**src/rtl/strobe_arbiter_pkg.sv**
```systemverilog
`default_nettype none
// ============================================================================
// strobe_arbiter_pkg : shared constants and helpers for strobe_arbiter
// Rev 1.0
// ============================================================================
package strobe_arbiter_pkg;

  localparam int DEF_NUM_CH = 4;
  localparam int DEF_CNT_W  = 8;
  localparam int MAX_CH     = 64;
  localparam int MAX_CH_W   = 6;

  function automatic int ch_width(input int n);
    return (n > 2) ? $clog2(n) : 1;
  endfunction

  // First set bit of req searched upward from ptr, wrapping at nch.
  function automatic logic rr_select(input logic [MAX_CH-1:0] req, input int nch,
                                     input int ptr, output int idx);
    logic found;
    int   c;
    found = 1'b0;
    idx   = 0;
    for (int k = 0; k < MAX_CH; k++) begin
      c = ptr + k;
      if (c >= nch) c = c - nch;
      if (!found && (k < nch) && req[c[MAX_CH_W-1:0]]) begin
        found = 1'b1;
        idx   = c;
      end
    end
    return found;
  endfunction

endpackage
`default_nettype wire

```
**src/rtl/strobe_arbiter_edge.sv**
```systemverilog
`default_nettype none
// ============================================================================
// edge_strober : one-cycle strobe on a rising edge of a synchronous level
// Rev 1.0
// ============================================================================
module edge_strober (
  input  logic clk,
  input  logic resetn,
  input  logic sig_i,
  output logic strobe_o
);

  logic prev_q;
  logic strobe_q;

  // prev_q resets low so a level already high at reset release yields a strobe.
  always_ff @(posedge clk or negedge resetn) begin
    if (!resetn) begin
      prev_q   <= 1'b0;
      strobe_q <= 1'b0;
    end else begin
      prev_q   <= sig_i;
      strobe_q <= sig_i & ~prev_q;
    end
  end

  assign strobe_o = strobe_q;

endmodule
`default_nettype wire

```
**src/rtl/strobe_arbiter.sv**
```systemverilog
`default_nettype none
// ============================================================================
// strobe_arbiter : per-channel edge events served round-robin through a
//                  valid/ready output register, with a saturating drop count
// Rev 1.0
// ============================================================================
module strobe_arbiter
  import strobe_arbiter_pkg::*;
#(
  parameter  int NUM_CH = DEF_NUM_CH,
  parameter  int CNT_W  = DEF_CNT_W,
  localparam int CH_W   = ch_width(NUM_CH)
) (
  input  logic              clk,
  input  logic              resetn,
  input  logic [NUM_CH-1:0] signal,
  output logic              event_valid,
  input  logic              event_ready,
  output logic [CH_W-1:0]   event_ch,
  output logic [NUM_CH-1:0] pending,
  output logic [CNT_W-1:0]  drop_count,
  input  logic              drop_clr
);

  logic [NUM_CH-1:0] strobe, req, grant_oh, drop_vec;
  logic [NUM_CH-1:0] pending_q, pending_d;
  logic              valid_q, valid_d, load, found;
  logic [CH_W-1:0]   ch_q, ch_d, rr_ptr_q, rr_ptr_d;
  logic [CNT_W-1:0]  drop_q, drop_d;
  int                grant_idx;

  generate
    for (genvar gi = 0; gi < NUM_CH; gi++) begin : g_strobe
      edge_strober u_edge (
        .clk      (clk),
        .resetn   (resetn),
        .sig_i    (signal[gi]),
        .strobe_o (strobe[gi])
      );
    end
  endgenerate

  assign req  = pending_q | strobe;
  assign load = ~valid_q | event_ready;

  always_comb begin
    grant_idx = 0;
    found     = rr_select(MAX_CH'(req), NUM_CH, int'(rr_ptr_q), grant_idx);
    grant_oh  = '0;
    valid_d   = valid_q;
    ch_d      = ch_q;
    rr_ptr_d  = rr_ptr_q;
    if (load) begin
      valid_d = found;
      if (found) begin
        for (int i = 0; i < NUM_CH; i++) grant_oh[i] = (grant_idx == i);
        ch_d     = CH_W'(grant_idx);
        rr_ptr_d = (grant_idx == NUM_CH - 1) ? '0 : CH_W'(grant_idx + 1);
      end
    end

    // A granted channel with a fresh strobe keeps pending: the new edge replaces the served one.
    drop_vec  = strobe & pending_q & ~grant_oh;
    pending_d = (pending_q | strobe) & ~(grant_oh & ~(strobe & pending_q));

    drop_d = drop_q;
    for (int i = 0; i < NUM_CH; i++) begin
      if (drop_vec[i] && (drop_d != '1)) drop_d = drop_d + CNT_W'(1);
    end
    if (drop_clr) drop_d = '0;
  end

  always_ff @(posedge clk or negedge resetn) begin
    if (!resetn) begin
      valid_q   <= 1'b0;
      ch_q      <= '0;
      rr_ptr_q  <= '0;
      pending_q <= '0;
      drop_q    <= '0;
    end else begin
      valid_q   <= valid_d;
      ch_q      <= ch_d;
      rr_ptr_q  <= rr_ptr_d;
      pending_q <= pending_d;
      drop_q    <= drop_d;
    end
  end

  assign event_valid = valid_q;
  assign event_ch    = ch_q;
  assign pending     = pending_q;
  assign drop_count  = drop_q;

endmodule
`default_nettype wire

```
**config.mk**
```make
export PLATFORM = asap7
export DESIGN_NAME = strobe_arbiter
export DESIGN_NICKNAME = d
export VERILOG_FILES = /design/src/rtl/strobe_arbiter_pkg.sv /design/src/rtl/strobe_arbiter_edge.sv /design/src/rtl/strobe_arbiter.sv
export SDC_FILE = /design/constraint.sdc
export NUM_CORES = 1
export LEC_CHECK = 0
export BUFFER_PORTS_ARGS = -buffer_cell BUFx2_ASAP7_75t_R
export CORE_AREA = 1 1 10.2 10.4
export CORNER = WC
export CTS_BUF_LIST = BUFx2_ASAP7_75t_R BUFx4_ASAP7_75t_R BUFx8_ASAP7_75t_R
export DETAILED_ROUTE_END_ITERATION = 12
export DIE_AREA = 0 0 11.2 11.4
export GPL_ROUTABILITY_DRIVEN = 0
export PLACE_DENSITY = 0.61
export SLEW_MARGIN = 20
export SYNTH_ARGS = -nofsm -noshare
export SYNTH_HDL_FRONTEND = slang
export SYNTH_SLANG_ARGS = --single-unit
```
**constraint.sdc**
```tcl
# times in ps, capacitances in fF
create_clock -name clk -period 860 [get_ports clk]
set_input_delay 43 -clock clk [delete_from_list [all_inputs] [get_ports clk]]
set_output_delay 43 -clock clk [all_outputs]
set_load 0.5 [all_outputs]
```
==> impl_results.md, run 1 <==
- Run status: completed
- TritonCTS buffer count: 3
- Critical-path cell list: AND2x2, AO221x1, BUFx2, AOI21x1, OA211x2, OA21x2, OR3x1, OA31x2, OR5x1, AND5x1, AO211x2, OR5x1, XNOR2x2, AND2x2
- Count of H-tree levels built during CTS: 1
- Number of design rule violations left after detail routing: 0
- F_max: 1.18 GHz
- Syn avg cell area: 0.130 µm²
- Die Wd: 11.2 µm
- Post-placement cell count: 392
- IR drop worst, VDD: 1.11 mV
- Clk root buf: BUFx2_ASAP7_75t_R
- Power Density: between 3000 and 4000 mW/mm²
- Worst hold slack: 9.00 ps
- Y dimension of the die: 11.4 µm
- Clock transition at the register clock pins on the worst setup and hold paths after CTS: 64 ps
- Clock Path Buffers: 2
- Die Area: about 130 µm²
- Period Utilization, post-route: 0.983
- Routed vias: approximately 2700
- Period minus WS final: 846 ps
- Detail Placement HPWL: roughly 570 µm
- Vias in the first global route: ~2500
- Final Net Count: between 300 and 400
- Setup-failing EPs final: 0
- Nature of the critical path startpoint: flip-flop
- DRC marker count from the first detailed-route iteration: 53
- Wirelength per Cell: 1.71 µm
- Final Instance Count excl. Fillers: 421
- Post-route clock skew: around 7.3 ps
- Cell class contributing the biggest share of worst-path delay: simple AND/OR/NAND/NOR gates
- Cell area after synthesis: between 30 and 40 µm²
- Critical path required time: 910 ps
- Starting density of the core: 0.387
- Final Total Pwr: 0.149 mW
- DRT M2 WL: 256 µm
- Skew-Pair Late Insertion Delay: 74 ps
- Crit path capture type: flip-flop
- Clock tree from TritonCTS: done
- Dominant register cell in the synthesized netlist: DFFASRHQNx1_ASAP7_75t_R
- Max_slew headroom: 0.443
- Core Region: around 84 µm²
- Max-cap violation count: 0
- Path class of the lowest-slack min-delay path: input pin to async pin
- Largest net degree at the start of global routing: 26
- Bufs and invs on worst path: 1
- I/O pin count: 23
- Overall fraction of global-route tracks in use: 0.0684
- Total detailed-routing wirelength: 719 µm
- Proportion of register bits with asynchronous set or reset after synthesis: 1.00
- # diodes: 0
- Number of placement rows: 34
- Start-to-end type of the worst setup path: flip-flop to flip-flop
- Crit path largest cell delay: 122 ps
- Transition time at the pin with the least slew margin: about 180 ps
- Cells after Synth: 249
- Drt first pass iters: 4
- M4 wire length: about 64 µm
- RSZ-0062 raised after global routing: yes
- Antenna-violating nets left: 0
- Final number of hold-violating endpoints: 0
- Max Transition Viols Final: 0
- Static Leakage: about 460 nW
- Ratio of cells with drive above 1 in the final layout: 0.467
- Global-route wire length before repair: around 1100 µm
- Critical path fanouts, max: 5
- Number of distinct library cell variants in the gate-level netlist after synthesis: 38
- Growth of design area from synthesis to finish: 26.3%
- Cell type of the slowest stage on the worst timing path: DFFASRHQNx1_ASAP7_75t_R
- Top metal layer carrying routed signals: M5
- Leftover overflow at the end of global routing: 0
- Seq cells post-synth: 25
- Number of fill cells: 470
- CP Data Arrival Time: roughly 900 ps
- CTS Sinks: 25
- Number of I/O port buffers: 22
- Total length of routed M3 wires: 384 µm
- Synth warnings: 1
- Sequential area share after synthesis: 0.292
- Via count normalized by instance count: 6.45
==> power breakdown <==
part,switching [mW],internal (mW)
Sequential,0.00588,0.0312
Clock,0.00797,0.00370
Combinational,0.0488,0.0507
Total,0.0627,0.0856
==> routing by layer <==
layer | global-route usage | vias up
M5 | 0.0156 | 0
M1 | - | 1079
M4 | 0.0140 | 19
M3 | 0.152 | 178
M6 | 0 | 0
M2 | 0.147 | 1440
M7 | 0 | -
==> layout make-up <==
type / instances / area (µm²) / share of cell area
Tie cell: 25 / 1.09 / 0.0267
Timing Repair Buffer: 84 / 6.18 / 0.151
Clock buffer: 4 / 0.292 / 0.00712
Multi-Input combinational cell: 190 / 20.8 / 0.508
Tap cell: 68 / 1.98 / 0.0484
Sequential cell: 25 / 9.48 / 0.231
Inverter: 25 / 1.12 / 0.0274
==> worst register-to-register path: stages (launching register included) <==
cell,delay (ps)
DFFASRHQNx1_ASAP7_75t_R,122
AND2x2_ASAP7_75t_R,50
AO221x1_ASAP7_75t_R,49
BUFx2_ASAP7_75t_R,33
AOI21x1_ASAP7_75t_R,19
OA211x2_ASAP7_75t_R,67
OA21x2_ASAP7_75t_R,51
OR3x1_ASAP7_75t_R,54
OA31x2_ASAP7_75t_R,50
OR5x1_ASAP7_75t_R,100
AND5x1_ASAP7_75t_R,49
AO211x2_ASAP7_75t_R,36
OR5x1_ASAP7_75t_R,66
XNOR2x2_ASAP7_75t_R,47
AND2x2_ASAP7_75t_R,28
==> flip-flops by register name, indices dropped and copies added (netlist names) <==
register,count
g_strobe.u_edge.strobe_o,4
event_ch,2
drop_count,8
g_strobe.u_edge.prev_q,4
rr_ptr_q,2
event_valid,1
pending,4
==> metrics by stage <==
step,setup TNS [ps],utilization,worst slack [ps],area (µm²)
6_report,0,0.489,14.3,40.9
5_1_grt,-1.46,0.489,-0.853,40.9
4_1_cts,0,0.482,1.69,40.4
3_5_place_dp,0,0.462,5.72,38.7
3_3_place_gp,0,0.462,11.9,38.7
2_1_floorplan,0,-,3.25,33.5
==> Yosys cell counts, types with 2 or more instances <==
| cell type | n | area, µm² |
|---|---|---|
| AND2x2_ASAP7_75t_R | 22 | 1.92 |
| AND3x1_ASAP7_75t_R | 12 | 1.05 |
| AND4x1_ASAP7_75t_R | 6 | 0.612 |
| AND5x1_ASAP7_75t_R | 4 | 0.467 |
| AO211x2_ASAP7_75t_R | 3 | 0.700 |
| AO21x1_ASAP7_75t_R | 15 | 1.31 |
| AO221x1_ASAP7_75t_R | 4 | 0.583 |
| AO31x2_ASAP7_75t_R | 2 | 0.467 |
| AO32x1_ASAP7_75t_R | 2 | 0.233 |
| AOI21x1_ASAP7_75t_R | 6 | 0.700 |
| AOI221x1_ASAP7_75t_R | 2 | 0.408 |
| BUFx2_ASAP7_75t_R | 2 | 0.146 |
| BUFx6f_ASAP7_75t_R | 6 | 0.875 |
| DFFASRHQNx1_ASAP7_75t_R | 25 | 9.48 |
| INVx1_ASAP7_75t_R | 23 | 1.01 |
| INVx2_ASAP7_75t_R | 2 | 0.117 |
| MAJx2_ASAP7_75t_R | 5 | 0.656 |
| NAND2x1_ASAP7_75t_R | 16 | 1.40 |
| NOR2x1_ASAP7_75t_R | 14 | 1.22 |
| NOR3x1_ASAP7_75t_R | 3 | 0.481 |
| OA211x2_ASAP7_75t_R | 7 | 0.816 |
| OA21x2_ASAP7_75t_R | 14 | 1.43 |
| OA31x2_ASAP7_75t_R | 4 | 0.875 |
| OAI21x1_ASAP7_75t_R | 4 | 0.467 |
| OR2x2_ASAP7_75t_R | 8 | 0.700 |
| OR3x1_ASAP7_75t_R | 17 | 1.49 |
| OR4x1_ASAP7_75t_R | 2 | 0.204 |
| OR5x1_ASAP7_75t_R | 5 | 0.583 |
| XNOR2x1_ASAP7_75t_R | 2 | 0.350 |
| XNOR2x2_ASAP7_75t_R | 4 | 0.642 |
==> what timing repair did <==
action                     4_1_cts  5_1_grt
setup endpoints to repair        1        7
resized for setup                1        3
setup buffers                    7        7
pin swaps                        2       20
hold endpoints to repair        35        0
hold buffers                    11        0
==> final timing paths <==
| kind | slack, ps | end | cells after the start | start |
|---|---|---|---|---|
| worst min-delay path | 9 | drop_count[7] | 2 | resetn |
| min in group clk | 10 | g_strobe[0].u_edge.prev_q | 3 | signal[0] |
| max in group asynchronous | 804 | g_strobe[0].u_edge.strobe_o | 2 | resetn |
| worst max register to register | 14 | drop_count[1] | 14 | g_strobe[3].u_edge.strobe_o |
| worst max-delay path | 14 | drop_count[1] | 14 | g_strobe[3].u_edge.strobe_o |
| worst min register to register | 91 | g_strobe[3].u_edge.strobe_o | 1 | g_strobe[3].u_edge.prev_q |
==> logic make-up after synthesis <==
group	Yosys count	share of synthesized area
AND/OR/NAND/NOR	110	0.316
XOR/XNOR	7	0.0355
flip-flops	25	0.292
other	1	0.00135
adder cells (fa/ha/maj)	5	0.0202
AO/OA/AOI/OAI	68	0.268
buffers and inverters	33	0.0661
==> layout by cell type, fill, tap and decap left out, types with 4 or more instances in the layout <==
cell                     Yosys  routed
BUFx2_ASAP7_75t_R            2      84
DFFASRHQNx1_ASAP7_75t_R     25      25
TIEHIx1_ASAP7_75t_R          1      25
INVx1_ASAP7_75t_R           23      23
AND2x2_ASAP7_75t_R          22      22
OR3x1_ASAP7_75t_R           17      17
NAND2x1_ASAP7_75t_R         16      16
NOR2x1_ASAP7_75t_R          14      14
OA21x2_ASAP7_75t_R          14      14
AO21x1_ASAP7_75t_R          15      13
AND3x1_ASAP7_75t_R          12      12
OR2x2_ASAP7_75t_R            8       8
OA211x2_ASAP7_75t_R          7       7
AND4x1_ASAP7_75t_R           6       6
AOI21x1_ASAP7_75t_R          6       6
MAJx2_ASAP7_75t_R            5       5
OR5x1_ASAP7_75t_R            5       5
AO221x1_ASAP7_75t_R          4       4
OA31x2_ASAP7_75t_R           4       4
OAI21x1_ASAP7_75t_R          4       4
XNOR2x2_ASAP7_75t_R          4       4
AND5x1_ASAP7_75t_R           4       4
BUFx3_ASAP7_75t_R            0       4
Power figures use the tool's default switching activity.
==> inputs of run 2 (changes only) <==
--- a/config.mk
+++ b/config.mk
@@ -12,7 +12,7 @@
 export DETAILED_ROUTE_END_ITERATION = 12
 export DIE_AREA = 0 0 11.2 11.4
 export GPL_ROUTABILITY_DRIVEN = 0
-export PLACE_DENSITY = 0.61
+export PLACE_DENSITY = 0.59
 export SLEW_MARGIN = 20
 export SYNTH_ARGS = -nofsm -noshare
 export SYNTH_HDL_FRONTEND = slang
==> constraint.sdc (replaced) <==
# times in ps, capacitances in fF
create_clock -name clk -period 950 [get_ports clk]
set_input_delay 47.5 -clock clk [delete_from_list [all_inputs] [get_ports clk]]
set_output_delay 47.5 -clock clk [all_outputs]
set_load 0.5 [all_outputs]
==> run 2 against run 1 <==
Against the previous run:
- critical path depth stayed put
- sequential power down 1%
- global-route usage is 0.38 points lower
- clock-buffer cell count is 1 lower
- fmax down 8.6%
- critical path type unchanged
- critical endpoint unchanged
- largest cell class unchanged
==> impl_results.md, run 2 (synthesis results as in run 1) <==
- Run status: completed
- Clock Path Buffers: 2
- Overall fraction of global-route tracks in use: 0.0646
- DP Worst Slack: 38.3 ps
- Nature of the critical path startpoint: flip-flop
- Largest register FFs: 8
- Skew-Pair Late Insertion Delay: 76 ps
- Psw: 0.0544 mW
- Number of fill cells: between 400 and 500
- Internal Pwr Total: 0.0678 mW
- Critical-path cell list: AND2x2, AO221x1, AO21x1, AO21x1, BUFx2, MAJx2, OR2x2, AO221x1, OR5x1, AND5x1, AO211x2, OR5x1, XNOR2x2, AND2x2
- Critical path fanouts, max: 10
- Max_slew headroom: 0.470
- Number of I/O port buffers: 22
- Combinational share of power: 0.611
- Smallest setup slack after layout: 24.8 ps
- Static Leakage: 391 nW
- Detail Placement HPWL: roughly 540 µm
- Crit path capture type: flip-flop
- Period minus WS final: 925 ps
- Switching share of total power: 0.444
- Antenna-violating nets left: 0
- DRC marker count from the first detailed-route iteration: 56
- Total detailed-routing wirelength: 678 µm
- Summed negative setup slack over all endpoints: 0 ps
- Core Region: 83.8 µm²
- TritonCTS buffer count: 3
- Power Density: 3280 mW/mm²
- Critical path required time: around 1000 ps
- Clk root buf: BUFx2_ASAP7_75t_R
- Max-cap violation count: 0
- DP Area: between 30 and 40 µm²
- Transition time at the pin with the least slew margin: 170 ps
- Growth of design area from synthesis to finish: 15.2%
- Crit path largest cell delay: 145 ps
- Highest-count cells in the layout ignoring fill and taps: 39 x BUFx2_ASAP7_75t_R, 25 x DFFASRHQNx1_ASAP7_75t_R, 25 x TIEHIx1_ASAP7_75t_R, 23 x INVx1_ASAP7_75t_R, 22 x AND2x2_ASAP7_75t_R
- Count of H-tree levels built during CTS: 1
- Final Net Count: 314
- Starting density of the core: 0.387
- Post-route design area: 37.4 µm²
- Setup-failing EPs final: 0
- Wirelength per Cell: between 1.5 and 2 µm
- Cell class contributing the biggest share of worst-path delay: simple AND/OR/NAND/NOR gates
- Max Transition Viols Final: 0
- Number of placement rows: 34
- Routed vias: 2518
- Via count normalized by instance count: between 6 and 7
- Global-route wire length before repair: 1090 µm
- Clock power frac: 0.089
- Leftover overflow at the end of global routing: 0
- Ratio of cells with drive above 1 in the final layout: 0.377
- Commonest non-fill, non-tap cell in the layout: BUFx2_ASAP7_75t_R
- Final number of hold-violating endpoints: 0
- I/O pin count: 23
- CTS Sinks: 25
- Start-to-end type of the worst setup path: flip-flop to flip-flop
- Number of design rule violations left after detail routing: 0
- Clock tree from TritonCTS: done
- CP Data Arrival Time: 978 ps
- Die Area: 128 µm²
- Vias in the first global route: 2317
- Die Wd: between 10 and 15 µm
- Largest net degree at the start of global routing: 26
- Proportion of power drawn by flip-flops and latches: 0.300
- IR drop worst, VDD: 0.940 mV
- Clock transition at the register clock pins on the worst setup and hold paths after CTS: 72 ps
- Post-route clock skew: 8.37 ps
- Post-CTS setup buffer count: 0
- Path class of the lowest-slack min-delay path: input pin to async pin
- RSZ-0062 raised after global routing: no
- Cell type of the slowest stage on the worst timing path: DFFASRHQNx1_ASAP7_75t_R
- F_max: 1.08 GHz
- Bufs and invs on worst path: 1
- Drt first pass iters: 4
- Period Utilization, post-route: 0.974
- Y dimension of the die: 11.4 µm
- # diodes: 0
- Final core area utilization: 0.446
- Final Total Pwr: 0.123 mW
run 2: changes by cell type in the layout (fill, tap and decap cells not counted), sizes merged:
cell | before | now
INV | 25 | 26
BUF | 88 | 39
run 2: area by class of cell:
type                            count  area (µm²)  share of cell area
Multi-Input combinational cell    190        20.8               0.556
Tap cell                           68        1.98              0.0531
Clock buffer                        3       0.219             0.00585
Timing Repair Buffer               36        2.62              0.0702
Sequential cell                    25        9.48               0.254
Inverter                           25        1.12              0.0300
Clock inverter                      1      0.0875             0.00234
Tie cell                           25        1.09              0.0293
run 2: power groups by stage:
stage / clock network [mW] / logic [mW] / registers (mW)
floorplan: 0 / 0.0652 / 0.0349
global placement: 0 / 0.0741 / 0.0374
detailed placement: 0 / 0.0738 / 0.0374
CTS: 0.0113 / 0.0748 / 0.0368
global route: 0.0117 / 0.0785 / 0.0374
finish: 0.0109 / 0.0749 / 0.0368
run 2: through the flow:
stage | cells | hold slack (ps)
detailed placement | 358 | 56.3
CTS | 373 | 6.14
floorplan | 273 | 19.3
global route | 373 | 5.26
global placement | 358 | 56.2
finish | 373 | 8.11
run 2: worst paths after layout:
path | from | endpoint | slack, ps | cells after the start
setup / recovery | pending[3] | drop_count[1] | 25 | 14
hold / removal | resetn | g_strobe[2].u_edge.strobe_o | 8 | 2
setup reg to reg | pending[3] | drop_count[1] | 25 | 14
hold reg to reg | g_strobe[1].u_edge.prev_q | g_strobe[1].u_edge.strobe_o | 84 | 1
max in group asynchronous | resetn | drop_count[5] | 896 | 2
min in group clk | signal[1] | g_strobe[1].u_edge.prev_q | 11 | 3
run 2: worst reg2reg max path, delay by kind of cell, from the launching register on:
family / cells / stage delay, ps
AO/OA/AOI/OAI: 5 / 255
buffers and inverters: 1 / 54
AND/OR/NAND/NOR: 6 / 347
XOR/XNOR: 1 / 48
flip-flops: 1 / 145
adder cells (fa/ha/maj): 1 / 54
run 2: repair_timing:
action                    4_1_cts  5_1_grt
hold endpoints to repair       35        0
hold buffers                   11        0
gates resized for setup         0        0
run 2: layer usage:
layer,share of wire,global-route usage,wire (µm),vias to the layer above
M3,0.47,0.126,320,147
M2,0.42,0.159,283,1375
M5,0.016,0.0134,11,0
M6,0,0,0,0
M7,0,0,0,-
M4,0.091,0.0162,62,13
M1,-,-,-,983
==> inputs of run 3 (changes only) <==
--- a/config.mk
+++ b/config.mk
@@ -6,13 +6,13 @@
 export NUM_CORES = 1
 export LEC_CHECK = 0
 export BUFFER_PORTS_ARGS = -buffer_cell BUFx2_ASAP7_75t_R
-export CORE_AREA = 1 1 10.2 10.4
+export CORE_AREA = 1 1 11.5 11.7
 export CORNER = WC
 export CTS_BUF_LIST = BUFx2_ASAP7_75t_R BUFx4_ASAP7_75t_R BUFx8_ASAP7_75t_R
 export DETAILED_ROUTE_END_ITERATION = 12
-export DIE_AREA = 0 0 11.2 11.4
+export DIE_AREA = 0 0 12.5 12.7
 export GPL_ROUTABILITY_DRIVEN = 0
-export PLACE_DENSITY = 0.59
+export PLACE_DENSITY = 0.49
 export SLEW_MARGIN = 20
 export SYNTH_ARGS = -nofsm -noshare
 export SYNTH_HDL_FRONTEND = slang
==> run 3 against run 2 <==
Against the previous run:
- power up 1.8%
- sequential share of layout area shrank 0.53 points
- sequential cell count is the same
- sequential power shrank 4%
- final cell count is 4.6% higher
- combinational power up 4.3%
- non-clock buffer count increased by 7
- via count up 0.60%
- global-route usage is 1.0 points lower
- clock power increased by 4%
- hold slack got worse by 6.1 ps
- critical endpoint unchanged
==> impl_results.md, run 3 (synthesis results as in run 1) <==
- Run status: completed
- DRT M2 WL: 277 µm
- Cells on worst reg2reg path: 13
- Period Utilization, post-route: 0.960
- Max Transition Viols Final: 0
- Core Region: about 110 µm²
- Worst hold slack: 2.01 ps
- Die Area: 159 µm²
- Period minus WS final: 912 ps
- Post-route design area: 38.2 µm²
- Number of design rule violations left after detail routing: 0
- I/O pin count: 23
- Number of I/O port buffers: 22
- IR drop worst, VDD: 0.733 mV
- Overall fraction of global-route tracks in use: 0.0546
- Transition time at the pin with the least slew margin: 175 ps
- Routed vias: ~2500
- DRC marker count from the first detailed-route iteration: 57
- Clock Path Buffers: 2
- Leftover overflow at the end of global routing: 0
- Drt first pass iters: 4
- Post-CTS setup buffer count: 0
- Setup-failing EPs final: 0
- Critical path required time: ~1000 ps
- Highest-count cells in the layout ignoring fill and taps: 46 x BUFx2_ASAP7_75t_R, 25 x DFFASRHQNx1_ASAP7_75t_R, 25 x TIEHIx1_ASAP7_75t_R, 23 x INVx1_ASAP7_75t_R, 22 x AND2x2_ASAP7_75t_R
- Crit Reg-Reg Startpoint: pending[3]
- # diodes: 0
- Crit path capture type: flip-flop
- Skew-Pair Late Insertion Delay: 80 ps
- Max-cap violation count: 0
- Count of H-tree levels built during CTS: 1
- Die Wd: 12.5 µm
- Antenna-violating nets left: 0
- Static Leakage: 399 nW
- Final number of hold-violating endpoints: 0
- Critical path fanouts, max: 7
- Path class of the lowest-slack min-delay path: input pin to async pin
- DP Area: around 37 µm²
- CTS Sinks: 25
- M4 wire length: 42 µm
- Starting density of the core: 0.295
- Flop-to-flop setup slack: ~38 ps
- Vias in the first global route: 2320
- Detail Placement HPWL: 571 µm
- Wirelength per Cell: 1.79 µm
- Clock tree from TritonCTS: done
- Total detailed-routing wirelength: between 600 and 700 µm
- Total length of routed M3 wires: 368 µm
- Global-route wire length before repair: 1130 µm
- Reg-to-reg endpoint: drop_count[1]
- Growth of design area from synthesis to finish: 17.7%
- Power Density: 3270 mW/mm²
- Y dimension of the die: 12.7 µm
- Max_slew headroom: 0.452
- Largest net degree at the start of global routing: 26
- Via count normalized by instance count: approximately 6.5
- TritonCTS buffer count: 3
- Number of placement rows: 39
- RSZ-0062 raised after global routing: no
- Resize count post-CTS: 0
- Final Net Count: 321
- Number of fill cells: ~560
- Clk root buf: BUFx2_ASAP7_75t_R
- CP Data Arrival Time: 976 ps
- Clock transition at the register clock pins on the worst setup and hold paths after CTS: between 70 and 80 ps
- Start-to-end type of the worst setup path: flip-flop to flip-flop
- Ratio of cells with drive above 1 in the final layout: 0.391
- Summed negative setup slack over all endpoints: 0 ps
- F_max: approximately 1.1 GHz
- Post-route clock skew: 9.88 ps
- Commonest non-fill, non-tap cell in the layout: BUFx2_ASAP7_75t_R
- Nature of the critical path startpoint: flip-flop
- Largest register FFs: 8
==> run 3: routing by layer <==
layer / up-vias / GRT usage / share of wire
M1: 997 / - / -
M2: 1432 / 0.123 / 0.40
M3: 94 / 0.116 / 0.53
M4: 10 / 0.0141 / 0.060
M5: 0 / 0.0113 / 0.014
M6: 0 / 0 / 0
M7: - / 0 / 0
==> run 3: worst max-delay path, stage by stage (launching register included) <==
cell and delay (ps):
DFFASRHQNx1_ASAP7_75t_R 140, AND4x2_ASAP7_75t_R 83, AOI21x1_ASAP7_75t_R 35, OA31x2_ASAP7_75t_R 56, AO21x1_ASAP7_75t_R 58, AO21x1_ASAP7_75t_R 60
OA211x2_ASAP7_75t_R 72, OR3x1_ASAP7_75t_R 60, OR5x1_ASAP7_75t_R 97, AND5x1_ASAP7_75t_R 55, AO211x2_ASAP7_75t_R 35, OR5x1_ASAP7_75t_R 66
XNOR2x2_ASAP7_75t_R 47, AND2x2_ASAP7_75t_R 28
==> run 3: power breakdown <==
part	total [mW]	internal (mW)	switching [mW]	leakage, nW
clock network	0.0113	0.00305	0.00828	4.24
logic	0.0781	0.0378	0.0400	337
registers	0.0354	0.0283	0.00703	57.8
total	0.125	0.0691	0.0553	399
==> run 3: how the worst max path moves through the flow <==
stage / start / end / slack [ps] / cells past startpoint
after floorplan: pending[3] / drop_count[2] / 93 / 16
after global placement: pending[3] / drop_count[1] / 50 / 13
after detailed placement: pending[3] / drop_count[1] / 48 / 13
after CTS: pending[3] / drop_count[1] / 41 / 13
after global routing: pending[3] / drop_count[1] / 11 / 13
final: pending[3] / drop_count[1] / 38 / 13
==> run 3: per-stage QoR <==
step,setup WS [ps],cells,power (mW),util
after floorplan,93.3,273,0.100,-
after global placement,49.7,373,0.114,0.336
after detailed placement,48.1,373,0.113,0.336
after CTS,40.9,388,0.125,0.346
after global routing,11.0,390,0.131,0.348
final,38.3,390,0.125,0.348
==> run 3: final cells by class <==
type	instances	area [µm²]	area share
clock buffer	3	0.219	0.00573
clock inverter	1	0.0875	0.00229
inverter	25	1.12	0.0294
multi-input combinational	190	20.8	0.544
sequential	25	9.48	0.248
tap	78	2.27	0.0596
tie	25	1.09	0.0286
timing repair buffer	43	3.13	0.0821
==> run 3: what timing repair did <==
action / CTS / global route
hold buffers: 11 / 2
endpoints found under the setup margin: 0 / 0
endpoints found under the hold margin: 35 / 2
